--- src/rtl/grn_attractor_ctrl.sv ---
// grn_attractor_ctrl: Floyd cycle-detection sequencer over a range of initial network states.
// Defining GRN_CTRL_PERIOD_EN adds attractor period measurement after the first meet.
module grn_attractor_ctrl #(
  parameter int NUM_NODES = 8,
  parameter int CNT_W = 16,
  parameter int MAX_STEPS = 1000
) (
  input  logic                 clk,
  input  logic                 rst,
  input  logic                 start,
  input  logic [NUM_NODES-1:0] init_first,
  input  logic [NUM_NODES-1:0] init_last,
  input  logic [NUM_NODES-1:0] s0_vec,
  input  logic [NUM_NODES-1:0] s1_vec,
  output logic                 reset_nos,
  output logic [NUM_NODES-1:0] init_state,
  output logic                 start_s0,
  output logic                 start_s1,
  output logic                 busy,
  output logic                 done,
  output logic                 out_valid,
  input  logic                 out_ready,
  output logic [NUM_NODES-1:0] out_init,
  output logic [CNT_W-1:0]     out_meet_steps,
  output logic [CNT_W-1:0]     out_period,
  output logic                 out_timeout
);
  typedef enum logic [2:0] {IDLE, LOAD, STEP, CHECK, PSTEP, PCHECK, OUT, DONE} state_t;
  localparam logic [CNT_W-1:0] MAX = CNT_W'(MAX_STEPS);
  state_t state_q;
  logic [NUM_NODES-1:0] cur_q, last_q;
  logic [CNT_W-1:0] steps_q;
  logic timeout_q, reset_nos_q, s0_q, s1_q, busy_q, done_q, valid_q;
  logic meet;
`ifdef GRN_CTRL_PERIOD_EN
  logic [CNT_W-1:0] period_q;
  assign out_period = period_q;
`else
  assign out_period = '0;
`endif
  assign meet = s0_vec == s1_vec;
  assign reset_nos = reset_nos_q;
  assign init_state = cur_q;
  assign start_s0 = s0_q;
  assign start_s1 = s1_q;
  assign busy = busy_q;
  assign done = done_q;
  assign out_valid = valid_q;
  assign out_init = cur_q;
  assign out_meet_steps = steps_q;
  assign out_timeout = timeout_q;
  // Enable and pulse outputs are registered: each is set on the edge entering the state that drives it.
  always_ff @(posedge clk) begin
    reset_nos_q <= 1'b0;
    s0_q <= 1'b0;
    s1_q <= 1'b0;
    done_q <= 1'b0;
    if (rst) begin
      state_q <= IDLE;
      cur_q <= '0;
      last_q <= '0;
      steps_q <= '0;
      timeout_q <= 1'b0;
      busy_q <= 1'b0;
      valid_q <= 1'b0;
`ifdef GRN_CTRL_PERIOD_EN
      period_q <= '0;
`endif
    end else begin
      case (state_q)
        IDLE: if (start) begin
          cur_q <= init_first;
          last_q <= init_last;
          busy_q <= 1'b1;
          reset_nos_q <= 1'b1;
          state_q <= LOAD;
        end
        LOAD: begin
          steps_q <= '0;
          timeout_q <= 1'b0;
`ifdef GRN_CTRL_PERIOD_EN
          period_q <= '0;
`endif
          s0_q <= 1'b1;
          s1_q <= 1'b1;
          state_q <= STEP;
        end
        STEP: begin
          steps_q <= steps_q + CNT_W'(1);
          state_q <= CHECK;
        end
        // After a single step both copies moved once, so equality there means nothing.
        CHECK: if (steps_q >= CNT_W'(2) && meet) begin
`ifdef GRN_CTRL_PERIOD_EN
          s1_q <= 1'b1;
          state_q <= PSTEP;
`else
          valid_q <= 1'b1;
          state_q <= OUT;
`endif
        end else if (steps_q == MAX) begin
          timeout_q <= 1'b1;
          valid_q <= 1'b1;
          state_q <= OUT;
        end else begin
          s0_q <= 1'b1;
          s1_q <= 1'b1;
          state_q <= STEP;
        end
`ifdef GRN_CTRL_PERIOD_EN
        PSTEP: begin
          period_q <= period_q + CNT_W'(1);
          state_q <= PCHECK;
        end
        PCHECK: if (meet) begin
          valid_q <= 1'b1;
          state_q <= OUT;
        end else if (period_q == MAX) begin
          timeout_q <= 1'b1;
          period_q <= '0;
          valid_q <= 1'b1;
          state_q <= OUT;
        end else begin
          s1_q <= 1'b1;
          state_q <= PSTEP;
        end
`endif
        OUT: if (out_ready) begin
          valid_q <= 1'b0;
          if (cur_q == last_q) begin
            done_q <= 1'b1;
            busy_q <= 1'b0;
            state_q <= DONE;
          end else begin
            cur_q <= cur_q + NUM_NODES'(1);
            reset_nos_q <= 1'b1;
            state_q <= LOAD;
          end
        end
        DONE: state_q <= IDLE;
        default: state_q <= IDLE;
      endcase
    end
  end
endmodule

--- config.mk ---
export PLATFORM = ihp-sg13g2
export DESIGN_NAME = grn_attractor_ctrl
export DESIGN_NICKNAME = d
export VERILOG_FILES = /design/src/rtl/grn_attractor_ctrl.sv
export SDC_FILE = /design/constraint.sdc
export NUM_CORES = 1
export LEC_CHECK = 0
export ABC_CLOCK_PERIOD_IN_PS = 1900
export BUFFER_PORTS_ARGS = -buffer_cell sg13g2_buf_2
export CAP_MARGIN = 5
export CORE_MARGIN = 35
export CORE_UTILIZATION = 53
export DETAILED_ROUTE_END_ITERATION = 8
export PLACE_DENSITY = 0.86
export SLEW_MARGIN = 20
export SYNTH_ARGS = -nofsm -noshare
export SYNTH_HDL_FRONTEND = slang
export SYNTH_SLANG_ARGS = --single-unit
--- constraint.sdc ---
create_clock -name clk -period 1.9 [get_ports clk]
set_clock_uncertainty 0.2 [all_clocks]
set_input_delay 0.38 -clock clk [delete_from_list [all_inputs] [get_ports clk]]
set_output_delay 0.38 -clock clk [all_outputs]
set_load 0.02 [all_outputs]
==> results of run 1 <==
sequential cells by signal (all words and copies together) (netlist names):
| signal | cells |
|---|---|
| last_q | 8 |
| out_meet_steps | 16 |
| done | 1 |
| out_valid | 1 |
| busy | 1 |
| reset_nos | 1 |
| start_s1 | 1 |
| out_timeout | 1 |
| init_state | 8 |
| state_q | 3 |
stage by stage:
stage          util (%)  hold slack (ns)
2_1_floorplan         -          0.08551
3_3_place_gp      66.01          0.07849
3_5_place_dp      66.01          0.08470
4_1_cts           67.97          0.09830
5_1_grt           67.97          0.09211
6_report          67.97          0.09353
area by class of cell:
class	count	area, um^2	share of cell area [%]
multi-input combinational	240	2402	40.99
sequential	41	2009	34.27
timing repair buffer	95	823.7	14.06
tie	57	413.7	7.059
clock buffer	9	130.6	2.229
inverter	8	43.55	0.7430
clock inverter	7	38.10	0.6502
final timing paths:
kind,start,to,slack [ns],cells past startpoint
setup / recovery,out_meet_steps[1],out_meet_steps[9],0.26,5
hold / removal,out_valid,out_valid,0.09,2
setup reg to reg,out_meet_steps[1],out_meet_steps[9],0.26,5
hold reg to reg,out_valid,out_valid,0.09,2
worst register-to-register path, stage by stage, from the launching register on:
cell,delay [ns]
dfrbpq_1,0.29
nand3_1,0.22
nor4_2,0.32
and4_1,0.27
mux2_1,0.18
nor2_1,0.06
power by group through the flow:
stage               sequential [W]  combinational [W]  clock [W]
floorplan                  0.00125           0.000187          0
global placement           0.00124           0.000272          0
detailed placement         0.00125           0.000278          0
CTS                        0.00123           0.000280   0.000408
global route               0.00123           0.000313   0.000439
finish                     0.00123           0.000285   0.000392
synthesized netlist by cell type (all sizes together):
| master | number |
|---|---|
| dfrbpq | 41 |
| nand2 | 39 |
| buf | 38 |
| a21oi | 34 |
| o21ai | 28 |
| nor2 | 23 |
| xnor2 | 16 |
| nand3 | 10 |
| nor3 | 9 |
| inv | 8 |
| mux2 | 8 |
| nand2b | 8 |
| or2 | 8 |
| a22oi | 7 |
| and2 | 7 |
| nand4 | 7 |
| nor2b | 7 |
| nor4 | 7 |
| and4 | 5 |
| nand3b | 5 |
| a21o | 4 |
| or4 | 3 |
| and3 | 2 |
| a221oi | 1 |
| or3 | 1 |
| tiehi | 1 |
| tielo | 1 |
| xor2 | 1 |
kinds of logic (layout without fill, tap and decap cells):
logic type / after synthesis / after routing / share of synthesized area (%)
simple gates: 141 / 141 / 27.24
flops: 41 / 41 / 41.89
mux: 8 / 8 / 3.027
other cells: 2 / 57 / 0.3027
xor+xnor: 17 / 17 / 5.146
buf+inv: 46 / 119 / 7.719
compound gates: 74 / 74 / 14.68
per-layer routing:
layer | global-route usage [%] | wire length, um | vias up
Metal4 | 0 | 682 | 2
Metal1 | - | - | 1345
Metal5 | 0 | 13 | -
Metal2 | 17.30 | 6985 | 1207
Metal3 | 7.923 | 4628 | 114
==> flow_summary.json, run 1 <==
{
  "outcome": "finished, final reports clean",
  "p_seq_share_pct": 64.5,
  "h-tree-depth": 3,
  "cts_buffer_depth": 2,
  "worst_slew_pin_slew_ns": 0.3113,
  "die_area_mm2": 0.02726,
  "cts_sinks": 41,
  "hpwl_mm": 10.17,
  "cp.required_ns": 1.81,
  "cts_root_buffer": "buf_4",
  "synthCells": 329,
  "ys_ff_latch": 41,
  "critPathMaxFanout": 8,
  "finalMaxSlewViolations": 0,
  "tapCellCount": 0,
  "p_comb_share_pct": 15.0,
  "period_share_pct": 86.47,
  "layout_commonest_cell": "buf_2",
  "drtAntennaViolNets": 0,
  "die_w_um": 165.1,
  "diodes": 0,
  "critPathLaunchType": "flop",
  "cp_slowest_stage_delay_ns": 0.32,
  "final_cell_area_mm2": 0.005861,
  "power_frac_clock_pct": 20.5,
  "gp_congestion": 0.5277,
  "avgSynthCellArea_um2": 14.58,
  "path_clk_slew_ns": 0.05,
  "fp.coreArea_mm2": 0.008622,
  "synth_area_leaders": "dfrbpq_1, a21oi_1, nand2_1",
  "yosysUniqueCellTypes": 36,
  "critPathKind": "reg2reg",
  "nets": 488,
  "dieHeight_um": 165.1,
  "finalNonFillerCells": 457,
  "postCtsSetupBuffers": 0,
  "core.rowCount": 24,
  "hp-class": "reg2reg",
  "clock_latency_ns": 0.23,
  "vias": 2668,
  "area_growth_pct": 22.21,
  "syn_area_mm2": 0.004795,
  "p_leak_nw": 198.9,
  "fin_crit_ns": 1.643,
  "fmax_mhz": 608.7,
  "drv_fanout": 0,
  "placed_cell_area_mm2": 0.005692,
  "cts.repair.resized": 0,
  "power.total_w": 0.001907,
  "grt_pass1_wl_mm": 17.84,
  "grt_pass1_vias": 2403,
  "cts_tree": "built",
  "synth.largest_area_cell": "dfrbpq_1",
  "cts_made_buffers": 9,
  "viasPerCell": 5.838,
  "overflow": 0,
  "drt-initial-drc-count": 228,
  "ys_seq_area_share_pct": 41.89,
  "power_density_mw_per_mm2": 325.4,
  "cp_num_buf_inv": 0,
  "critPathTopFamily": "simple AND/OR/NAND/NOR gates",
  "cp.arrival_ns": 1.55,
  "dp_slack_ns": 0.3187,
  "rsz0062_at_grt": "false",
  "finalSetupViolCount": 0,
  "end_kind": "flop",
  "dr.pass1.iters": 4,
  "layout_common_cells": "buf_2, dfrbpq_1, tiehi",
  "drcViolationCount": 0,
  "initial_core_util_pct": 55.62,
  "setup_ws_ns": 0.2571,
  "drive_gt1_share_pct": 19.47,
  "ctsHoldBuffers": 0,
  "synth_top_area_share_pct": 41.89,
  "slew_headroom_pct": 87.58,
  "antenna_found_initial": 0,
  "setup_tns_ns": 0,
  "ir_drop_uv": 5550,
  "grt_max_degree": 9,
  "internal-power_w": 0.001499,
  "synth-warning-count": 1,
  "routed_wl_mm": 12.31,
  "grt_use_total_pct": 6.044,
  "hold_violations": 0,
  "io_pins": 91,
  "io_buffers": 74,
  "maxCapViolCount": 0,
  "fillCellCount": 446,
  "crit_chain": "nand3_1, nor4_2, and4_1, mux2_1, nor2_1",
  "wire_per_inst_um": 26.93,
  "switching_share_pct": 21.39,
  "placed_cells": 441,
  "cpMaxStageDelayCell": "nor4_2",
  "p_switching_w": 0.0004080
}
Power figures use the tool's default switching activity.
==> run 2: changes to the inputs <==
ABC_AREA = 1   (was unset)
BUFFER_PORTS_ARGS = unset   (was -buffer_cell sg13g2_buf_2)
CORE_UTILIZATION = 55   (was 53)
DONT_BUFFER_PORTS = 1   (was unset)
PLACE_DENSITY = 0.77   (was 0.86)
==> run 2 against run 1 <==
  * Sequential cell count unchanged
  * Utilization is 4.6 points lower
  * Design area decreased by 16%
  * Worst setup slack got worse by 0.0060 ns
  * Combinational power up 17%
  * Power increased by 7.3%
  * Synthesized cell count grew 2.1%
  * Critical path depth increased by 3
  * Worst hold slack lost 0.086 ns
  * First-iteration DRC count is 31% lower
  * Via count shrank 19%
  * Fmax fell by 0.37%
  * Critical endpoint is now out_meet_steps[15]
  * Largest power group unchanged
  * Highest routed layer is now Metal4
==> flow_summary.json, run 2 <==
{
  "hpwl_mm": 8.673,
  "cts_root_buffer": "buf_4",
  "fin_crit_ns": 1.649,
  "ys_seq_area_share_pct": 44.97,
  "ys.flop_type": "dfrbpq_1",
  "ys_ff_latch": 41,
  "outcome": "finished, final reports clean",
  "fmax_mhz": 606.4,
  "p_leak_nw": 192.8,
  "gp_congestion": 0.5498,
  "startpoint": "out_meet_steps[0]",
  "hold_violations": 0,
  "path_clk_slew_ns": 0.05,
  "largest_register_ff_count": 16,
  "antenna_found_initial": 0,
  "cp.required_ns": 1.81,
  "critPathTopFamily": "simple AND/OR/NAND/NOR gates",
  "hp-class": "in2reg",
  "overflow": 0,
  "tapCellCount": 0,
  "critPathKind": "reg2reg",
  "grt_max_degree": 19,
  "cp.depth": 8,
  "power.total_w": 0.002047,
  "syn_area_mm2": 0.004467,
  "die_w_um": 160.1,
  "dp_slack_ns": 0.2777,
  "r2r_cells": 8,
  "clock_latency_ns": 0.23,
  "cp.arrival_ns": 1.56,
  "area_growth_pct": 10.68,
  "finalMaxSlewViolations": 0,
  "drv_fanout": 0,
  "maxCapViolCount": 0,
  "drcViolationCount": 0,
  "cp_num_buf_inv": 0,
  "drt-initial-drc-count": 157,
  "synth.largest_area_cell": "dfrbpq_1",
  "io_pins": 91,
  "setup_tns_ns": 0,
  "critPathLaunchType": "flop",
  "cpMaxStageDelayCell": "dfrbpq_1",
  "io_buffers": 0,
  "slew_headroom_pct": 88.43,
  "period_share_pct": 86.79,
  "dieHeight_um": 160.1,
  "synth_top_area_share_pct": 44.97,
  "rsz0062_at_grt": "false",
  "synthCells": 336,
  "post-route-util_pct": 63.36,
  "grt_use_total_pct": 5.280,
  "cts_sinks": 41,
  "vias": 2154,
  "drtAntennaViolNets": 0,
  "r2r_end": "out_meet_steps[15]",
  "nets": 425,
  "viasPerCell": 5.467,
  "avgSynthCellArea_um2": 13.29,
  "fp.coreArea_mm2": 0.007804,
  "synth_commonest_cells": "inv_1, nand2_1, dfrbpq_1, nor2_1, a21oi_1",
  "power_density_mw_per_mm2": 414.0,
  "synth_area_leaders": "dfrbpq_1, nand2_1, a21oi_1",
  "worst_slew_pin_slew_ns": 0.2900,
  "layout_common_cells": "inv_1, nand2_1, dfrbpq_1, tiehi, nor2_1",
  "end_kind": "flop",
  "crit_chain": "nand2_2, nor2_2, nand4_1, nor3_2, nand3_1, nand2_1, nand2_1, nor2b_1",
  "finalSetupViolCount": 0,
  "worstReg2RegStart": "out_meet_steps[0]",
  "dr.pass1.iters": 4,
  "core.rowCount": 23,
  "h-tree-depth": 3,
  "grt_pass1_wl_mm": 15.01,
  "critPathMostFrequentCell": "nand2_1",
  "cts_made_buffers": 9,
  "routed_wl_mm": 10.36,
  "synth-warning-count": 1,
  "die_area_mm2": 0.02564,
  "wire_per_inst_um": 26.28,
  "crit_end": "out_meet_steps[15]",
  "synth.most_common_cell": "inv_1",
  "layout_commonest_cell": "inv_1",
  "critPathMaxFanout": 5,
  "cp_slowest_stage_delay_ns": 0.31,
  "ir_drop_uv": 3667,
  "grt_pass1_vias": 2095,
  "postCtsSetupBuffers": 0,
  "cts_buffer_depth": 2,
  "worst-r2r-setup-slack_ns": 0.25,
  "yosysUniqueCellTypes": 25,
  "drive_gt1_share_pct": 3.807,
  "initial_core_util_pct": 57.24,
  "diodes": 0,
  "cts_tree": "built",
  "setup_ws_ns": 0.2511
}
-- run 2: changes by cell type after synthesis, moves of 6 or more --
cell     previous run  this run
inv_1               8        45
nor2_1             22        38
nor3_1              8        16
or2_1               8         0
xnor2_1            16         8
and2_1              7         0
mux2_1              8         1
xor2_1              1         8
nand2_1            38        44
-- run 2: how the worst min path moves through the flow --
stage,start,depth (start not counted),to,slack (ns)
after floorplan,last_q[7],2,last_q[7],0.07
after global placement,last_q[2],2,last_q[2],0.08
after CTS,rst,1,out_meet_steps[11],0.01
final,rst,1,busy,0.007
after detailed placement,last_q[6],2,last_q[6],0.09
after global routing,rst,1,out_meet_steps[2],0.003
-- run 2: through the flow --
stage,hold WS [ns],area (um^2),cells
final,0.007420,4944,394
after global routing,0.003272,4944,394
after CTS,0.01076,4928,393
after detailed placement,0.09027,4759,377
after global placement,0.08418,4759,377
after floorplan,0.07364,4866,391
-- run 2: layer usage --
metal / track usage, % / routed length, um / share of wire [%]
Metal3: 8.515 / 4733 / 46
Metal4: 0 / 129 / 1.2
Metal2: 13.06 / 5493 / 53
Metal5: 0 / 0 / 0
-- run 2: cells by family after synthesis --
kind of cell / count (synthesis) / share of synthesized area, %
XOR/XNOR: 16 / 5.199
flip-flops: 41 / 44.97
AND/OR/NAND/NOR: 131 / 23.68
other: 2 / 0.3250
multiplexers: 1 / 0.4062
AO/OA/AOI/OAI: 67 / 14.41
buffers and inverters: 78 / 11.01
-- run 2: cell type report --
cell class	instances	area, um^2
fill	428	2859
sequential	41	2009
multi-input combinational	215	1952
tie	57	413.7
inverter	45	244.9
timing repair buffer	20	156.0
clock buffer	9	130.6
clock inverter	7	38.10
-- run 2: timing repair --
action / in CTS / in global routing
gates resized for setup: 0 / 0
endpoints found under the hold margin: 0 / 3
hold buffers: 0 / 1
-- run 2: worst reg2reg max path, delay by kind of cell, from the launching register on --
kind | cells | stage delay, ns
AND/OR/NAND/NOR | 8 | 1.04
flip-flops | 1 | 0.31
-- run 2: report_power, final --
group,internal [W],switching (W),total [W]
Clock,0.000185,0.000208,0.000393
Sequential,0.00127,0.0000543,0.00132
Combinational,0.000101,0.000232,0.000333
Total,0.00155,0.000494,0.00205
==> run 3: changes to the inputs <==
RECOVER_POWER = 100   (was unset)
==> run 3 against run 2 <==
  * Wire length about the same
  * Via count decreased by 0.14%
  * Largest power group unchanged
  * Sequential cell count unchanged
  * Critical endpoint unchanged
  * Register-to-register slack about the same
  * Sequential power about the same
  * Critical path depth unchanged
  * Sequential share of layout area increased by 0.075 points
  * Cell count unchanged
==> flow_summary.json, run 3 (synthesis gave the netlist of run 2 again) <==
{
  "grt_pass1_vias": 2095,
  "fp.coreArea_mm2": 0.007804,
  "period_share_pct": 86.79,
  "hpwl_mm": 8.673,
  "path_clk_slew_ns": 0.05,
  "ir_drop_uv": 3667,
  "routed_wl_mm": 10.36,
  "wire_per_inst_um": 26.29,
  "io_buffers": 0,
  "grt_max_degree": 19,
  "drtAntennaViolNets": 0,
  "cp.arrival_ns": 1.56,
  "maxCapViolCount": 0,
  "finalSetupViolCount": 0,
  "placed_cell_area_mm2": 0.004759,
  "cts_sinks": 41,
  "dr.pass1.iters": 4,
  "critPathLaunchType": "flop",
  "nets": 425,
  "viasPerCell": 5.459,
  "p_leak_nw": 192.6,
  "cts_made_buffers": 9,
  "worst_slew_pin_slew_ns": 0.2686,
  "grt_use_total_pct": 5.280,
  "worst-r2r-setup-slack_ns": 0.25,
  "final_cell_area_mm2": 0.004935,
  "largest_register_ff_count": 16,
  "cts_root_buffer": "buf_4",
  "h-tree-depth": 3,
  "setup_tns_ns": 0,
  "diodes": 0,
  "cts_buffer_depth": 2,
  "wl_metal3_mm": 4.734,
  "end_kind": "flop",
  "postCtsSetupBuffers": 0,
  "power.total_w": 0.002044,
  "cp.required_ns": 1.81,
  "initial_core_util_pct": 57.24,
  "outcome": "finished, final reports clean",
  "io_pins": 91,
  "area_growth_pct": 10.48,
  "core.rowCount": 23,
  "wl_metal2_mm": 5.499,
  "slew_headroom_pct": 89.29,
  "overflow": 0,
  "finalMaxSlewViolations": 0,
  "fillCellCount": 431,
  "gp_congestion": 0.5498,
  "die_area_mm2": 0.02564,
  "drive_gt1_share_pct": 3.299,
  "vias": 2151,
  "antenna_found_initial": 0,
  "layout_common_cells": "inv_1, nand2_1, dfrbpq_1, tiehi, nor2_1",
  "critPathMaxFanout": 5,
  "drt-initial-drc-count": 155,
  "hp-class": "in2reg",
  "layout_commonest_cell": "inv_1",
  "cts_tree": "built",
  "die_w_um": 160.1,
  "fmax_mhz": 606.4,
  "dieHeight_um": 160.1,
  "fin_crit_ns": 1.649,
  "drcViolationCount": 0,
  "highest_layer": "Metal4",
  "multiInputGateArea_mm2": 0.001943,
  "tapCellCount": 0,
  "drv_fanout": 0,
  "hold_violations": 0,
  "wl_metal4_um": 125,
  "power_density_mw_per_mm2": 414.2,
  "ff_latch_area_mm2": 0.002009,
  "clock_latency_ns": 0.23,
  "critPathKind": "reg2reg",
  "rsz0062_at_grt": "false",
  "grt_pass1_wl_mm": 15.01
}
-- run 3: worst paths after layout --
kind	from	to	cells after the start
min reg2reg	last_q[5]	last_q[5]	2
max	out_meet_steps[0]	out_meet_steps[15]	8
min	rst	busy	1
max reg2reg	out_meet_steps[0]	out_meet_steps[15]	8
-- run 3: what timing repair did --
action	4_1_cts	5_1_grt
hold endpoints to repair	0	3
hold buffers	0	1
resized for setup	0	0
-- run 3: stage by stage --
| stage | std cells | hold WS (ns) | worst slack, ns | utilization (%) |
|---|---|---|---|---|
| final | 394 | 0.007535 | 0.2511 | 63.24 |
| after global routing | 394 | 0.003272 | 0.06715 | 63.24 |
| after CTS | 393 | 0.01076 | 0.2643 | 63.15 |
| after detailed placement | 377 | 0.09027 | 0.2777 | 60.99 |
| after global placement | 377 | 0.08418 | 0.2993 | 60.99 |
| after floorplan | 391 | 0.07364 | 0.5315 | - |
-- run 3: area by class of cell --
| type | instances | share of cell area, % |
|---|---|---|
| sequential | 41 | 40.70 |
| multi-input combinational | 215 | 39.38 |
| tie | 57 | 8.382 |
| inverter | 45 | 4.963 |
| timing repair buffer | 20 | 3.162 |
| clock buffer | 9 | 2.647 |
| clock inverter | 7 | 0.7721 |
-- run 3: worst max-delay path, cell delays in order (launching register included) --
cell and delay [ns]:
dfrbpq_1 0.31, nand2_2 0.12, nor2_2 0.11, nand4_1 0.26, nor3_2 0.23, nand3_1 0.15
nand2_1 0.06, nand2_1 0.05, nor2b_1 0.05
-- run 3: power breakdown --
group	switching [W]	total [W]	internal, W
combinational	0.000230	0.000331	0.000100
clock	0.000208	0.000393	0.000185
sequential	0.0000538	0.00132	0.00127
-- run 3: layer usage --
| layer | vias to the layer above | track usage, % |
|---|---|---|
| Metal1 | 1151 | - |
| Metal2 | 963 | 13.06 |
| Metal3 | 37 | 8.515 |
| Metal4 | 0 | 0 |
| Metal5 | - | 0 |
